<file path="config.mk">
export PLATFORM = ihp-sg13g2
export DESIGN_NAME = ram_arbiter_ctrl
export DESIGN_NICKNAME = d
export VERILOG_FILES = /design/src/rtl/ram_arbiter_ctrl.sv
export SDC_FILE = /design/constraint.sdc
export NUM_CORES = 2
export LEC_CHECK = 0
export ABC_AREA = 1
export BUFFER_PORTS_ARGS = -buffer_cell sg13g2_buf_4
export CAP_MARGIN = 20
export CORE_UTILIZATION = 30
export CTS_CLUSTER_DIAMETER = 50
export DETAILED_ROUTE_END_ITERATION = 6
export PLACE_DENSITY = 0.51
export REMOVE_ABC_BUFFERS = 1
export SYNTH_ARGS = -nofsm -noshare
export SYNTH_HDL_FRONTEND = slang
export SYNTH_SLANG_ARGS = --single-unit
export TNS_END_PERCENT = 30
</file>
<file path="constraint.sdc">
create_clock -name clk -period 2.45 [get_ports clk]
set_input_delay 0.49 -clock clk [delete_from_list [all_inputs] [get_ports clk]]
set_output_delay 0.49 -clock clk [all_outputs]
set_load 0.03 [all_outputs]
</file>
<file path="src/rtl/ram_arbiter_ctrl.sv">
// ram_arbiter_ctrl
//
// Multi-channel controller in front of a single-port storage array.
// NUM_CH requesters share the array through round-robin arbitration.
// After every reset the whole array is swept to INIT_VAL before any
// request is accepted.
//
// Ports
//   clk        : single clock, rising edge
//   rst        : synchronous, active-high reset
//   req_valid  : per-channel request valid
//   req_ready  : per-channel accept (one-hot or zero, combinational)
//   req_we     : per-channel 1 = write, 0 = read
//   req_addr   : flattened addresses, channel c at [c*ADDR_W +: ADDR_W]
//   req_wdata  : flattened write data, channel c at [c*DATA_W +: DATA_W]
//   rsp_valid  : one-cycle pulse, read data valid for that channel
//   rsp_data   : read data shared by all channels, held until next read
//   init_done  : high once the init sweep has finished
//   state_dbg  : current FSM state (0 = INIT, 1 = RUN)
//
// Handshake: a channel's request transfers on the rising edge where both
// req_valid[c] and req_ready[c] are high. While valid is high and not yet
// accepted the requester holds we/addr/wdata stable. req_ready depends on
// req_valid, so requesters must not derive req_valid from req_ready.
// A read accepted at edge N presents rsp_valid/rsp_data between edges N
// and N+1; a write accepted at edge N is visible to a read at edge N+1.

module ram_arbiter_ctrl #(
    parameter int                DATA_W   = 8,
    parameter int                ADDR_W   = 8,
    parameter int                NUM_CH   = 2,
    parameter logic [DATA_W-1:0] INIT_VAL = '0
) (
    input  logic                       clk,
    input  logic                       rst,
    input  logic [NUM_CH-1:0]          req_valid,
    output logic [NUM_CH-1:0]          req_ready,
    input  logic [NUM_CH-1:0]          req_we,
    input  logic [NUM_CH*ADDR_W-1:0]   req_addr,
    input  logic [NUM_CH*DATA_W-1:0]   req_wdata,
    output logic [NUM_CH-1:0]          rsp_valid,
    output logic [DATA_W-1:0]          rsp_data,
    output logic                       init_done,
    output logic                       state_dbg
);

    localparam int DEPTH = 1 << ADDR_W;
    localparam int PTR_W = (NUM_CH > 1) ? $clog2(NUM_CH) : 1;

    typedef enum logic {
        ST_INIT = 1'b0,
        ST_RUN  = 1'b1
    } state_t;

    state_t             state;
    logic [ADDR_W-1:0]  sweep_cnt;
    logic [PTR_W-1:0]   ptr;
    logic [DATA_W-1:0]  mem [DEPTH];

    logic               run_ok;
    logic [NUM_CH-1:0]  grant;
    logic [PTR_W-1:0]   grant_idx;
    logic               grant_any;
    int                 cand;

    logic               sel_we;
    logic [ADDR_W-1:0]  sel_addr;
    logic [DATA_W-1:0]  sel_wdata;

    // Grants are suppressed while rst is high so a request presented in
    // the reset cycle is dropped rather than half-executed.
    assign run_ok    = (state == ST_RUN) && !rst;
    assign req_ready = grant;
    assign state_dbg = state;

    // Round-robin search starting at ptr, wrapping modulo NUM_CH.
    always_comb begin
        grant     = '0;
        grant_idx = '0;
        grant_any = 1'b0;
        cand      = 0;
        for (int i = 0; i < NUM_CH; i++) begin
            cand = int'(ptr) + i;
            if (cand >= NUM_CH) begin
                cand = cand - NUM_CH;
            end
            if (!grant_any && run_ok && req_valid[cand]) begin
                grant_any   = 1'b1;
                grant[cand] = 1'b1;
                grant_idx   = PTR_W'(cand);
            end
        end
    end

    // Route the granted channel's command to the array.
    always_comb begin
        sel_we    = 1'b0;
        sel_addr  = '0;
        sel_wdata = '0;
        for (int c = 0; c < NUM_CH; c++) begin
            if (grant[c]) begin
                sel_we    = req_we[c];
                sel_addr  = req_addr[c*ADDR_W +: ADDR_W];
                sel_wdata = req_wdata[c*DATA_W +: DATA_W];
            end
        end
    end

    // Storage array: sweep writes during INIT, granted writes during RUN.
    // No reset on the array itself; the sweep provides its contents.
    always_ff @(posedge clk) begin
        if (!rst) begin
            if (state == ST_INIT) begin
                mem[sweep_cnt] <= INIT_VAL;
            end else if (grant_any && sel_we) begin
                mem[sel_addr] <= sel_wdata;
            end
        end
    end

    // Control FSM, arbitration pointer and registered read response.
    always_ff @(posedge clk) begin
        if (rst) begin
            state     <= ST_INIT;
            sweep_cnt <= '0;
            ptr       <= '0;
            init_done <= 1'b0;
            rsp_valid <= '0;
            rsp_data  <= '0;
        end else begin
            rsp_valid <= '0;
            case (state)
                ST_INIT: begin
                    sweep_cnt <= sweep_cnt + 1'b1;
                    // The write to the last location ends the sweep.
                    if (&sweep_cnt) begin
                        state     <= ST_RUN;
                        init_done <= 1'b1;
                    end
                end
                ST_RUN: begin
                    if (grant_any) begin
                        ptr <= (grant_idx == PTR_W'(NUM_CH - 1)) ? '0 : grant_idx + 1'b1;
                        if (!sel_we) begin
                            rsp_valid <= grant;
                            rsp_data  <= mem[sel_addr];
                        end
                    end
                end
                default: state <= ST_INIT;
            endcase
        end
    end

endmodule

</file>
<file path="ihp-sg13g2_excerpts/config.mk">
# Excerpt of ihp-sg13g2/config.mk
# A value set with ?= is a default, which the design's own settings replace.
export DONT_USE_CELLS += \
sg13g2_lgcp_1 \
sg13g2_sighold \
sg13g2_slgcp_1 \
sg13g2_dfrbp_2
export CORE_MARGIN ?= 17.5
export PLACE_DENSITY ?= 0.65
export MIN_ROUTING_LAYER    ?= Metal2
export MAX_ROUTING_LAYER    ?= Metal5
</file>
<file path="ihp-sg13g2_excerpts/tech.lef">
# Excerpt of ihp-sg13g2/lef/sg13g2_tech.lef
LAYER Metal2
  TYPE ROUTING ;
  DIRECTION VERTICAL ;
  PITCH 0.48 ;
  WIDTH 0.20 ;
END Metal2
LAYER Metal3
  TYPE ROUTING ;
  DIRECTION HORIZONTAL ;
  PITCH 0.42 ;
  WIDTH 0.20 ;
END Metal3
LAYER Metal4
  TYPE ROUTING ;
  DIRECTION VERTICAL ;
  PITCH 0.48 ;
  WIDTH 0.20 ;
END Metal4
LAYER Metal5
  TYPE ROUTING ;
  DIRECTION HORIZONTAL ;
  PITCH 0.42 ;
  WIDTH 0.20 ;
END Metal5
# Excerpt of ihp-sg13g2/lef/sg13g2_stdcell.lef
SITE CoreSite
  CLASS CORE ;
  SIZE 0.48 BY 3.78 ;
END CoreSite
</file>
<file path="ihp-sg13g2_excerpts/setRC.tcl">
# Excerpt of ihp-sg13g2/setRC.tcl
# kohm/um and pF/um, for estimates until the routed wires are extracted.
set_layer_rc -layer Metal2 -resistance 2.53519E-03 -capacitance 1.69121E-04
set_layer_rc -layer Metal3 -resistance 1.54329E-03 -capacitance 1.82832E-04
set_layer_rc -layer Metal4 -resistance 6.31424E-04 -capacitance 1.66454E-04
set_layer_rc -layer Metal5 -resistance 6.84051E-04 -capacitance 8.57431E-05
set_wire_rc -signal -resistance 2.07259E-03 -capacitance 1.73072E-04
set_wire_rc -clock -resistance 2.48603E-03 -capacitance 1.44812E-04
</file>
<file path="ihp-sg13g2_excerpts/cells.lib">
/* An excerpt, not the whole library; the values are those that the flow read. Cells: for some kinds
   of gate, the type with the most total area after synthesis. Some cells of the worst setup path
   after synthesis are included. Some of that path's arcs have their delay table, in full. Further
   tables are examples, with their first few index points only. Everything else is left out. */
/* ihp-sg13g2/lib/sg13g2_stdcell_typ_1p20V_25C.lib */
library (sg13g2_stdcell_typ_1p20V_25C) {
  delay_model : table_lookup;
  capacitive_load_unit (1,pf);
  leakage_power_unit : "1pW";
  time_unit : "1ns";
  voltage_unit : "1V";
  nom_temperature : 25;
  nom_voltage : 1.2;
  operating_conditions (sg13g2_stdcell_typ_1p20V_25C) {
    process : 1;
    temperature : 25;
    voltage : 1.2;
  }
  lu_table_template (TIMING_DELAY_7x7ds1) {
    variable_1 : input_net_transition;
    variable_2 : total_output_net_capacitance;
  }
  power_lut_template (passive_POWER_7x1ds1) {
    variable_1 : input_transition_time;
  }
  cell (sg13g2_buf_16) {
    area : 45.36;
    pin (X) {
      direction : "output";
      function : "A";
      timing () {
        related_pin : "A";
        timing_sense : positive_unate;
        timing_type : combinational;
        cell_fall (TIMING_DELAY_7x7ds1) {
          index_1 ("0.0186, 0.0966, 0.174, 0.3294, 0.6408, 1.263, 2.5074");
          index_2 ("0.001, 0.3744, 0.624, 1.0368, 1.728, 2.88, 4.8");
          values ( \
            "0.0631229, 0.12956, 0.165312, 0.223308, 0.320019, 0.480939, 0.749005", \
            "0.100157, 0.167888, 0.203552, 0.261638, 0.358405, 0.519348, 0.78702", \
            "0.124746, 0.194519, 0.230303, 0.288416, 0.385101, 0.546034, 0.813954", \
            "0.160312, 0.234926, 0.270804, 0.328902, 0.425571, 0.586231, 0.854067", \
            "0.208986, 0.292811, 0.329244, 0.386726, 0.482565, 0.643289, 0.910704", \
            "0.26891, 0.367907, 0.406347, 0.464199, 0.560185, 0.719694, 0.985989", \
            "0.346639, 0.465055, 0.50836, 0.569306, 0.66554, 0.826143, 1.0922" \
          );
        }
      }
    }
    pin (A) {
      direction : "input";
      capacitance : 0.0170499;
    }
  }
  cell (sg13g2_buf_8) {
    area : 23.5872;
    cell_leakage_power : 692.69;
    pin (X) {
      direction : "output";
      function : "A";
    }
    pin (A) {
      direction : "input";
      capacitance : 0.00856578;
    }
  }
  cell (sg13g2_dfrbpq_1) {
    area : 48.9888;
    cell_leakage_power : 510.516;
    pin (Q) {
      direction : "output";
      function : "IQ";
    }
    pin (CLK) {
      direction : "input";
      capacitance : 0.00276968;
      internal_power () {
        rise_power (passive_POWER_7x1ds1) {
          index_1 ("0.0186, 0.0966, 0.174");
          values ( \
            "0.0110468, 0.0106605, 0.0106869" \
          );
        }
      }
    }
    pin (D) {
      direction : "input";
      capacitance : 0.00141962;
    }
    pin (RESET_B) {
      direction : "input";
      capacitance : 0.00508666;
    }
    ff (IQ,IQN) {
      clear : "RESET_B'";
      clocked_on : "CLK";
      next_state : "D";
    }
  }
  cell (sg13g2_nand2_1) {
    area : 7.2576;
    cell_leakage_power : 81.2456;
    pin (Y) {
      direction : "output";
      function : "!(A*B)";
    }
    pin (A) {
      direction : "input";
      capacitance : 0.00288593;
    }
    pin (B) {
      direction : "input";
      capacitance : 0.00297812;
    }
  }
  cell (sg13g2_nand2_2) {
    area : 10.8864;
    pin (Y) {
      direction : "output";
      function : "!(A*B)";
      timing () {
        related_pin : "B";
        timing_sense : negative_unate;
        timing_type : combinational;
        cell_fall (TIMING_DELAY_7x7ds1) {
          index_1 ("0.0186, 0.0966, 0.174, 0.3294, 0.6408, 1.263, 2.5074");
          index_2 ("0.001, 0.0468, 0.078, 0.1296, 0.216, 0.36, 0.6");
          values ( \
            "0.0335398, 0.133185, 0.199677, 0.309473, 0.493418, 0.799786, 1.31017", \
            "0.0573555, 0.170153, 0.237361, 0.347459, 0.53152, 0.838136, 1.34871", \
            "0.0707263, 0.201703, 0.271956, 0.383336, 0.567648, 0.874229, 1.38559", \
            "0.0874377, 0.253501, 0.332187, 0.450887, 0.638709, 0.946017, 1.45676", \
            "0.109149, 0.33448, 0.431088, 0.567201, 0.771483, 1.08904, 1.60204", \
            "0.141235, 0.454795, 0.580609, 0.752435, 0.993675, 1.34648, 1.8855", \
            "0.190172, 0.620193, 0.797667, 1.02807, 1.33693, 1.76615, 2.37824" \
          );
        }
      }
    }
    pin (A) {
      direction : "input";
      capacitance : 0.00559162;
    }
    pin (B) {
      direction : "input";
      capacitance : 0.00571313;
    }
  }
  cell (sg13g2_nor2_1) {
    area : 7.2576;
    pin (Y) {
      direction : "output";
      function : "!(A+B)";
      timing () {
        related_pin : "B";
        timing_sense : negative_unate;
        timing_type : combinational;
        cell_rise (TIMING_DELAY_7x7ds1) {
          index_1 ("0.0186, 0.0966, 0.174, 0.3294, 0.6408, 1.263, 2.5074");
          index_2 ("0.001, 0.0234, 0.039, 0.0648, 0.108, 0.18, 0.3");
          values ( \
            "0.0354437, 0.167884, 0.257977, 0.406183, 0.654438, 1.06774, 1.75696", \
            "0.0583183, 0.203188, 0.293381, 0.442158, 0.690831, 1.10461, 1.79402", \
            "0.0706742, 0.236449, 0.327929, 0.476635, 0.725244, 1.14, 1.82824", \
            "0.0875366, 0.294866, 0.395804, 0.54924, 0.798443, 1.21217, 1.90141", \
            "0.110238, 0.382659, 0.507416, 0.682432, 0.944948, 1.36212, 2.05097", \
            "0.139966, 0.503209, 0.664244, 0.885028, 1.19355, 1.64636, 2.34522", \
            "0.178398, 0.659607, 0.878351, 1.16965, 1.5666, 2.11326, 2.89652" \
          );
        }
      }
    }
    pin (A) {
      direction : "input";
      capacitance : 0.00304068;
    }
    pin (B) {
      direction : "input";
      capacitance : 0.00291906;
    }
  }
  cell (sg13g2_o21ai_1) {
    area : 9.072;
    cell_leakage_power : 126.64;
    pin (Y) {
      direction : "output";
      function : "!((A1+A2)*B1)";
    }
    pin (A1) {
      direction : "input";
      capacitance : 0.00337155;
    }
    pin (A2) {
      direction : "input";
      capacitance : 0.0033406;
    }
    pin (B1) {
      direction : "input";
      capacitance : 0.00320963;
    }
  }
}
</file>
# ---- After elaboration in Yosys (flattened, before gate mapping)
# Memories as Yosys holds them, arrays and structs flattened. A register that Yosys moved wholly into a read port is not among the register bits.
# Index checks and enable logic that the tools add are counted.
dict set report classes {
  add_sub_neg 5
  n_lt_le_gt_ge 6
  muxes 37
  n_bitwise 4
  n_reduce_logical 15
}
# op n
set ops {}
lappend ops {{32-bit by 1-bit >= comparator with 1-bit output (second input constant)} 2}
lappend ops {{32-bit by 3-bit < comparator with 1-bit output (second input constant)} 2}
lappend ops {{32-bit two-way mux} 2}
lappend ops {{8-bit two-way mux} 6}
lappend ops {{1-bit two-way mux} 25}
lappend ops {{9-bit AND reduction} 1}
lappend ops {{8-bit by 1-bit adder with 8-bit output (second input constant)} 1}
lappend ops {{8-bit AND reduction} 1}
lappend ops {{8-bit OR reduction} 1}
lappend ops {{1-bit logical AND} 7}
lappend ops {{2-bit two-way mux} 2}
lappend ops {{4-bit OR reduction} 1}
lappend ops {{1-bit inverter} 3}
lappend ops {{3-bit AND reduction} 1}
lappend ops {{1-bit by 2-bit subtractor with 3-bit output (second input constant)} 1}
lappend ops {{2-bit by 2-bit subtractor with 3-bit output (second input constant)} 1}
lappend ops {{1-bit by 1-bit adder with 2-bit output (second input constant)} 1}
lappend ops {{1-bit demux with 1-bit select} 2}
lappend ops {{1-bit by 2-bit >= comparator with 1-bit output (second input constant)} 1}
lappend ops {{2-bit >= comparator (second input constant)} 1}
lappend ops {{1-bit logical NOT} 2}
lappend ops {{2-bit OR} 1}
lappend ops {{2-bit AND reduction} 1}
lappend ops {{1-bit adder (second input constant)} 1}
dict set report word_totals {
  reg_bits 13
  ram_bits 2048
  input_bits 38
  elab_cells 73
  n_memories 1
}
# name depth width read_ports rd_clocked_by_memory_dff write_ports line_no
set memory_table {}
lappend memory_table {mem 256 8 1 1 1 58} ;# logic [DATA_W-1:0] mem [DEPTH];

# ---- Longest topological paths before layout
dict set report logic_depth {
  ltp_word 20
  ltp_mapped 25
  mapped_depth_nobuf 19
}

# ---- Worst setup path after synthesis
# OpenSTA, ideal clock, no wires.
dict set report synth_timing {
  path_type {input port to flip-flop}
  startpoint {input port rst}
  endpoint {memory mem[192][7]}
  arrival_time_ns 2.119
  setup_slack_ns 0.201
  cell_stages 22
  cell_sequence {buf_8 > inv_16 > nand3_1 > nor2_2 > buf_8 > nor2_2 > buf_8 > nand2_2 > nand2_2 > buf_8 > buf_16 > a21o_1 > buf_2 > inv_4 > nand2_2 > nor2_1 > buf_8 > buf_8 > nand2_2 > buf_8 > buf_8 > o21ai_1}
}
dict set report synth_between {
  elab_chain_cells 17
  word_cells_on_any_way 28
  cone_classes {mux (19); bitwise (1); reduce/logical (8)}
}
# element line_no
set synth_rtl {}
lappend synth_rtl {{from (decl)} 35} ;# input logic rst,
lappend synth_rtl {{1-bit logical NOT} n/a}
lappend synth_rtl {{1-bit logical AND} 72} ;# assign run_ok = (state == ST_RUN) && !rst;
lappend synth_rtl {{1-bit logical AND} 87} ;# if (!grant_any && run_ok && req_valid[cand]) begin
lappend synth_rtl {{1-bit two-way mux} 87}
lappend synth_rtl {{1-bit logical NOT} 87}
lappend synth_rtl {{1-bit logical AND (2 in series)} 87}
lappend synth_rtl {{2-bit two-way mux} 87}
lappend synth_rtl {{1-bit two-way mux (2 in series)} 101} ;# if (grant[c]) begin
lappend synth_rtl {{1-bit logical AND} 115} ;# end else if (grant_any && sel_we) begin
lappend synth_rtl {{1-bit two-way mux} 115}
lappend synth_rtl {{1-bit two-way mux} 113} ;# if (state == ST_INIT) begin
lappend synth_rtl {{1-bit two-way mux} 112} ;# if (!rst) begin
lappend synth_rtl {{1-bit two-way mux (implied by the code)} 116} ;# mem[sel_addr] <= sel_wdata;
lappend synth_rtl {{8-bit OR reduction (no line)} n/a}
lappend synth_rtl {{8-bit two-way mux (no line) / 1-bit two-way mux (equally long branches)} n/a}
lappend synth_rtl {{to (decl)} 58}
# Parallel ways exist; a longest one is shown, timed or not.

# ---- Worst setup path after layout
dict set report layout_timing {
  startpoint {register state, in the netlist state_dbg}
  endpoint {register rsp_data[3], read port of mem}
}
dict set report layout_between {
  elab_chain_cells 11
  word_cells_on_any_way 16
  cone_classes {mux (8); bitwise (2); reduce/logical (6)}
}
# element line_no
set layout_rtl {}
lappend layout_rtl {{from (decl)} 55} ;# state_t state;
lappend layout_rtl {{from (signal assigned)} 124} ;# state <= ST_INIT;
lappend layout_rtl {{from (signal assigned)} 137} ;# state <= ST_RUN;
lappend layout_rtl {{from (signal assigned)} 150} ;# default: state <= ST_INIT;
lappend layout_rtl {{1-bit logical AND} 72}
lappend layout_rtl {{1-bit logical AND} 87}
lappend layout_rtl {{1-bit two-way mux} 87}
lappend layout_rtl {{1-bit logical NOT} 87}
lappend layout_rtl {{1-bit logical AND (2 in series)} 87}
lappend layout_rtl {{2-bit two-way mux} 87}
lappend layout_rtl {{1-bit two-way mux (2 in series)} 101}
lappend layout_rtl {{1-bit inverter (no line)} n/a}
lappend layout_rtl {{3-bit AND reduction (no line)} n/a}
lappend layout_rtl {{to (decl)} 42} ;# output logic [DATA_W-1:0] rsp_data,
# Parallel ways exist; a longest one is shown, timed or not.
# A chain may end at the register's enable or synchronous reset.

# ---- The excerpt's cells in the synthesized netlist
# cell_type n area_um2
set synth_cell_usage {}
lappend synth_cell_usage {dfrbpq_1 2069 101357.8}
lappend synth_cell_usage {o21ai_1 2201 19967.5}
lappend synth_cell_usage {nand2_1 2741 19893.1}
lappend synth_cell_usage {buf_8 522 12312.5}
lappend synth_cell_usage {buf_16 44 1995.8}
lappend synth_cell_usage {nand2_2 181 1970.4}
lappend synth_cell_usage {nor2_1 82 595.1}
lappend synth_cell_usage {{types not in the excerpt (18)} 4300 40634.8}
lappend synth_cell_usage {total 12140 198727.1}

# ---- Worst setup path after synthesis, arc by arc
# OpenSTA, ideal clock, no wires.
dict set report synth_launch {
  path_type {input port to flip-flop}
  port_arrival_ns 0.4900
}
# cell_type arc edge_in_out in_slew_ns load_cap_pF cell_delay_ns t_out_ns
set synth_path_arcs {}
lappend synth_path_arcs {buf_8 A->X fall->fall 0.0000 0.0570 0.0738 0.5638}
lappend synth_path_arcs {inv_16 A->Y fall->rise 0.0361 0.0289 0.0279 0.5917}
lappend synth_path_arcs {nand3_1 A->Y rise->fall 0.0196 0.0083 0.0888 0.6805}
lappend synth_path_arcs {nor2_2 B->Y fall->rise 0.0927 0.0144 0.0990 0.7795}
lappend synth_path_arcs {buf_8 A->X rise->rise 0.0868 0.0378 0.1035 0.8830}
lappend synth_path_arcs {nor2_2 A->Y rise->fall 0.0350 0.0084 0.0390 0.9221}
lappend synth_path_arcs {buf_8 A->X fall->fall 0.0272 0.0228 0.0748 0.9969}
lappend synth_path_arcs {nand2_2 A->Y fall->rise 0.0244 0.0057 0.0288 1.0257}
lappend synth_path_arcs {nand2_2 A->Y rise->fall 0.0226 0.0084 0.0453 1.0710}
lappend synth_path_arcs {buf_8 A->X fall->fall 0.0386 0.0427 0.0873 1.1583}
lappend synth_path_arcs {buf_16 A->X fall->fall 0.0320 0.0291 0.0745 1.2328}
lappend synth_path_arcs {a21o_1 A2->X fall->fall 0.0219 0.0026 0.1064 1.3392}
lappend synth_path_arcs {buf_2 A->X fall->fall 0.0264 0.0220 0.0929 1.4321}
lappend synth_path_arcs {inv_4 A->Y fall->rise 0.0462 0.0116 0.0307 1.4628}
lappend synth_path_arcs {nand2_2 B->Y rise->fall 0.0245 0.0192 0.0754 1.5382}
lappend synth_path_arcs {nor2_1 B->Y fall->rise 0.0698 0.0087 0.0988 1.6370}
lappend synth_path_arcs {buf_8 A->X rise->rise 0.0969 0.0428 0.1104 1.7474}
lappend synth_path_arcs {buf_8 A->X rise->rise 0.0378 0.0568 0.0871 1.8345}
lappend synth_path_arcs {nand2_2 A->Y rise->fall 0.0421 0.0084 0.0514 1.8859}
lappend synth_path_arcs {buf_8 A->X fall->fall 0.0414 0.0255 0.0826 1.9685}
lappend synth_path_arcs {buf_8 A->X fall->fall 0.0259 0.0310 0.0771 2.0456}
lappend synth_path_arcs {o21ai_1 A1->Y fall->rise 0.0274 0.0014 0.0729 2.1185}
dict set report synth_capture {
  arrival_time_ns 2.1185
  required_time_ns 2.3199
  setup_slack_ns 0.2014
}

==> flow_summary.toml <==
[pwr]
power-per-cell-area_mw_per_mm2 = 362
power_leakage_uw = 26.6
ir_worst_vdd_mv = 17.9
power.total_uw = 95600

[place]
numPortBuffers = 51
dp_hpwl_mm = 397
post-place-cells = 15600
gp_congestion = 0.455

[timing]
rsz0062_at_grt = "true"
finClkSkew_ns = 0.0184
final_max_slew_viol_count = 0
max_freq_ghz = 0.360
finalSetupViolCount = 2055
drv_fanout = 4
fin_crit_ns = 2.78
setup_ws_ns = -0.325
finalHoldViolCount = 0
timing.final.crit_share_pct = 113
timing.slew.headroom_pct = 82.8
max_slew.worst_pin.slew_ns = 0.432

[global_routing]
overflow = 0
antenna_found_initial = 6
grt_pass1_wl_mm = 737
busiest_layer = "Metal2"
grt_use_metal2_pct = 20.0
grt_max_degree = 17
grt_usage_pct = 8.87
metal3_usage_pct = 15.6
first_global_vias = 94300
grtUsagemetal4_pct = 0.141

[drt]
drc_errors = 0
dr.pass1.iters = 5
vias_per_cell = 5.56
postRouteAntennaNets = 0
drt_iter0_drc = 4705
routed_wirelength_mm = 514
vias = 92500
drt-wirelength-per-cell_um = 30.9

[worst_setup_path]
worst-setup-path-type = "reg -> reg"
cp_max_fo = 8
crit_path_end_kind = "flip-flop"
critPathArrivalTime_ns = 3.16
worst_ep_required_time_ns = 2.84
start_kind = "flip-flop"

[synth]
syn-cell-area_mm2 = 0.199
avgSynthCellArea_um2 = 16.4
ys_warn_count = 1
synth_compound_area_share_pct = 11.0
yosys.area.top_type = "dfrbpq_1"
synth.mux.area_fraction_pct = 0
netlist.area_leader.share_pct = 51.0
syn_inst = 12100
synthFlopType = "dfrbpq_1"
synth_xor_area_share_pct = 0
synth_simple_gate_area_share_pct = 26.2
synth.most_common_cell = "nand2_1"
synth-seq-cells = 2069
synth_area_leaders = "dfrbpq_1, o21ai_1, nand2_1"
synth.distinct_cells = 25
seq_area_frac_synth_pct = 51.0
synthTopCellsByCount = "nand2_1, o21ai_1, dfrbpq_1, nand3_1, nand2b_1"
synth_comb_area_leader = "simple AND/OR/NAND/NOR gates"

[clocking]
cts_tree = "built"
ctsHoldBuffers = 0
clkSinkCount = 2069
cts_max_path_buffers = 4
clk_pin_slew_worst_paths_ns = 0.02
clock_latency_ns = 0.51
clockRootBuffer = "buf_16"
cts-buffers-inserted = 461
htreeDepth = 6

[die]
die_x_um = 849
core_mm2 = 0.658
std_cell_rows = 214
start_util_pct = 30.2
die_y_um = 849
die_area_mm2 = 0.721
nWellTaps = 0
num_io_pins = 52

[cells_and_area]
fin_cells = 16600
nets = 16300
drive_above_1_share_pct = 18.4
area_growth_pct = 32.8

[outcome]
status = "complete, but fails checks"
failed_checks = "fanout limit, setup timing"

[run]
cap_violations = 0

[min_path]
hold_class = "reg -> reg"
## through the flow
| step | utilization [%] | cell area [µm²] | setup TNS, ns | setup slack, ns | hold WS (ns) |
|---|---|---|---|---|---|
| 2_1_floorplan | - | 191000 | - | -18.16 | 0.266 |
| 3_3_place_gp | 34.8 | 229000 | -936.27 | -1.06 | 0.273 |
| 3_5_place_dp | 34.8 | 229000 | -882.06 | -1.26 | 0.277 |
| 4_1_cts | 39.5 | 260000 | -105.72 | -0.317 | 0.170 |
| 5_1_grt | 40.1 | 264000 | -572.75 | -0.483 | 0.192 |
| 6_report | 40.1 | 264000 | -249.82 | -0.325 | 0.281 |
## critical path, cell delays in order (launching register included)
cell,delay (ns)
dfrbpq_2,0.21
nand3_1,0.13
nor2_2,0.14
buf_8,0.11
buf_8,0.07
buf_1,0.07
nor2_2,0.05
buf_1,0.07
buf_2,0.07
a22oi_1,0.11
buf_8,0.12
buf_1,0.07
buf_4,0.16
buf_16,0.11
buf_4,0.12
nand3_1,0.30
nand3_1,0.21
nand3_1,0.13
nand3_1,0.13
nand3_1,0.11
nor2b_2,0.10
nor2_1,0.04
## where the power goes
part           internal [µW]  switching, µW  total [µW]
clock                  34800          14300       49100
sequential             45800           3.74       45800
combinational            124            489         615
## routing by layer
metal   vias up  wire [µm]
Metal1    48600          -
Metal2    42400     257000
Metal3     1422     245000
Metal4       34      12300
Metal5        -        768
## logic make-up (layout without fill, tap and decap cells)
family / count (synthesis) / after routing
simple gates: 6185 / 6185
compound gates: 2400 / 2400
buf+inv: 1485 / 3920
flops: 2069 / 2069
other cells: 1 / 2070
## flip-flops by register name (all words and copies together) (netlist names)
| name | flops |
|---|---|
| state_dbg | 1 |
| ptr | 1 |
| sweep_cnt | 8 |
| init_done | 1 |
| rsp_valid | 2 |
| rsp_data | 8 |
| mem | 2048 |
## cell type report
type                    count  area, µm²
diodes                      1       5.44
clock buffers             614      26500
clock inverters           193       1440
fillers                 40600     394000
inverters                 143        931
multi-input cells        8585      74200
flip-flops and latches   2069     101000
tie cells                2069      15000
repair buffers           2970      44500
## worst paths after layout
check	from	end	slack [ns]	cells after the start
max	state_dbg	rsp_data[3]	-0.33	21
min	mem[219][5]	mem[219][5]	0.28	2
max reg2reg	state_dbg	rsp_data[3]	-0.33	21
min reg2reg	mem[219][5]	mem[219][5]	0.28	2
## timing repair
| item | CTS | global route |
|---|---|---|
| setup endpoints to repair | 1585 | 2057 |
| setup buffers | 117 | 138 |
| pin swaps | 124 | 190 |
| gates resized for setup | 279 | 323 |
## cell usage in the layout, fill, tap and decap left out
master,n
nand2_1,2663
o21ai_1,2201
tiehi,2069
dfrbpq_1,2067
nand3_1,1817
nand2b_1,1139
buf_1,964
buf_4,799
buf_16,729
buf_8,648
buf_2,444
nand2_2,259
inv_1,208
nand3b_1,174
a21oi_1,173
inv_2,65
nor2_1,62
inv_4,58
nor2_2,38
a22oi_1,13
nor2b_1,12
nor3_1,11
a21o_1,6
nand4_1,5
a21oi_2,5
nor2b_2,4
inv_16,3
a21o_2,2
inv_8,2
dfrbpq_2,2
antennanp,1
nand2b_2,1
No activity file was read; power rests on OpenSTA's default activity.
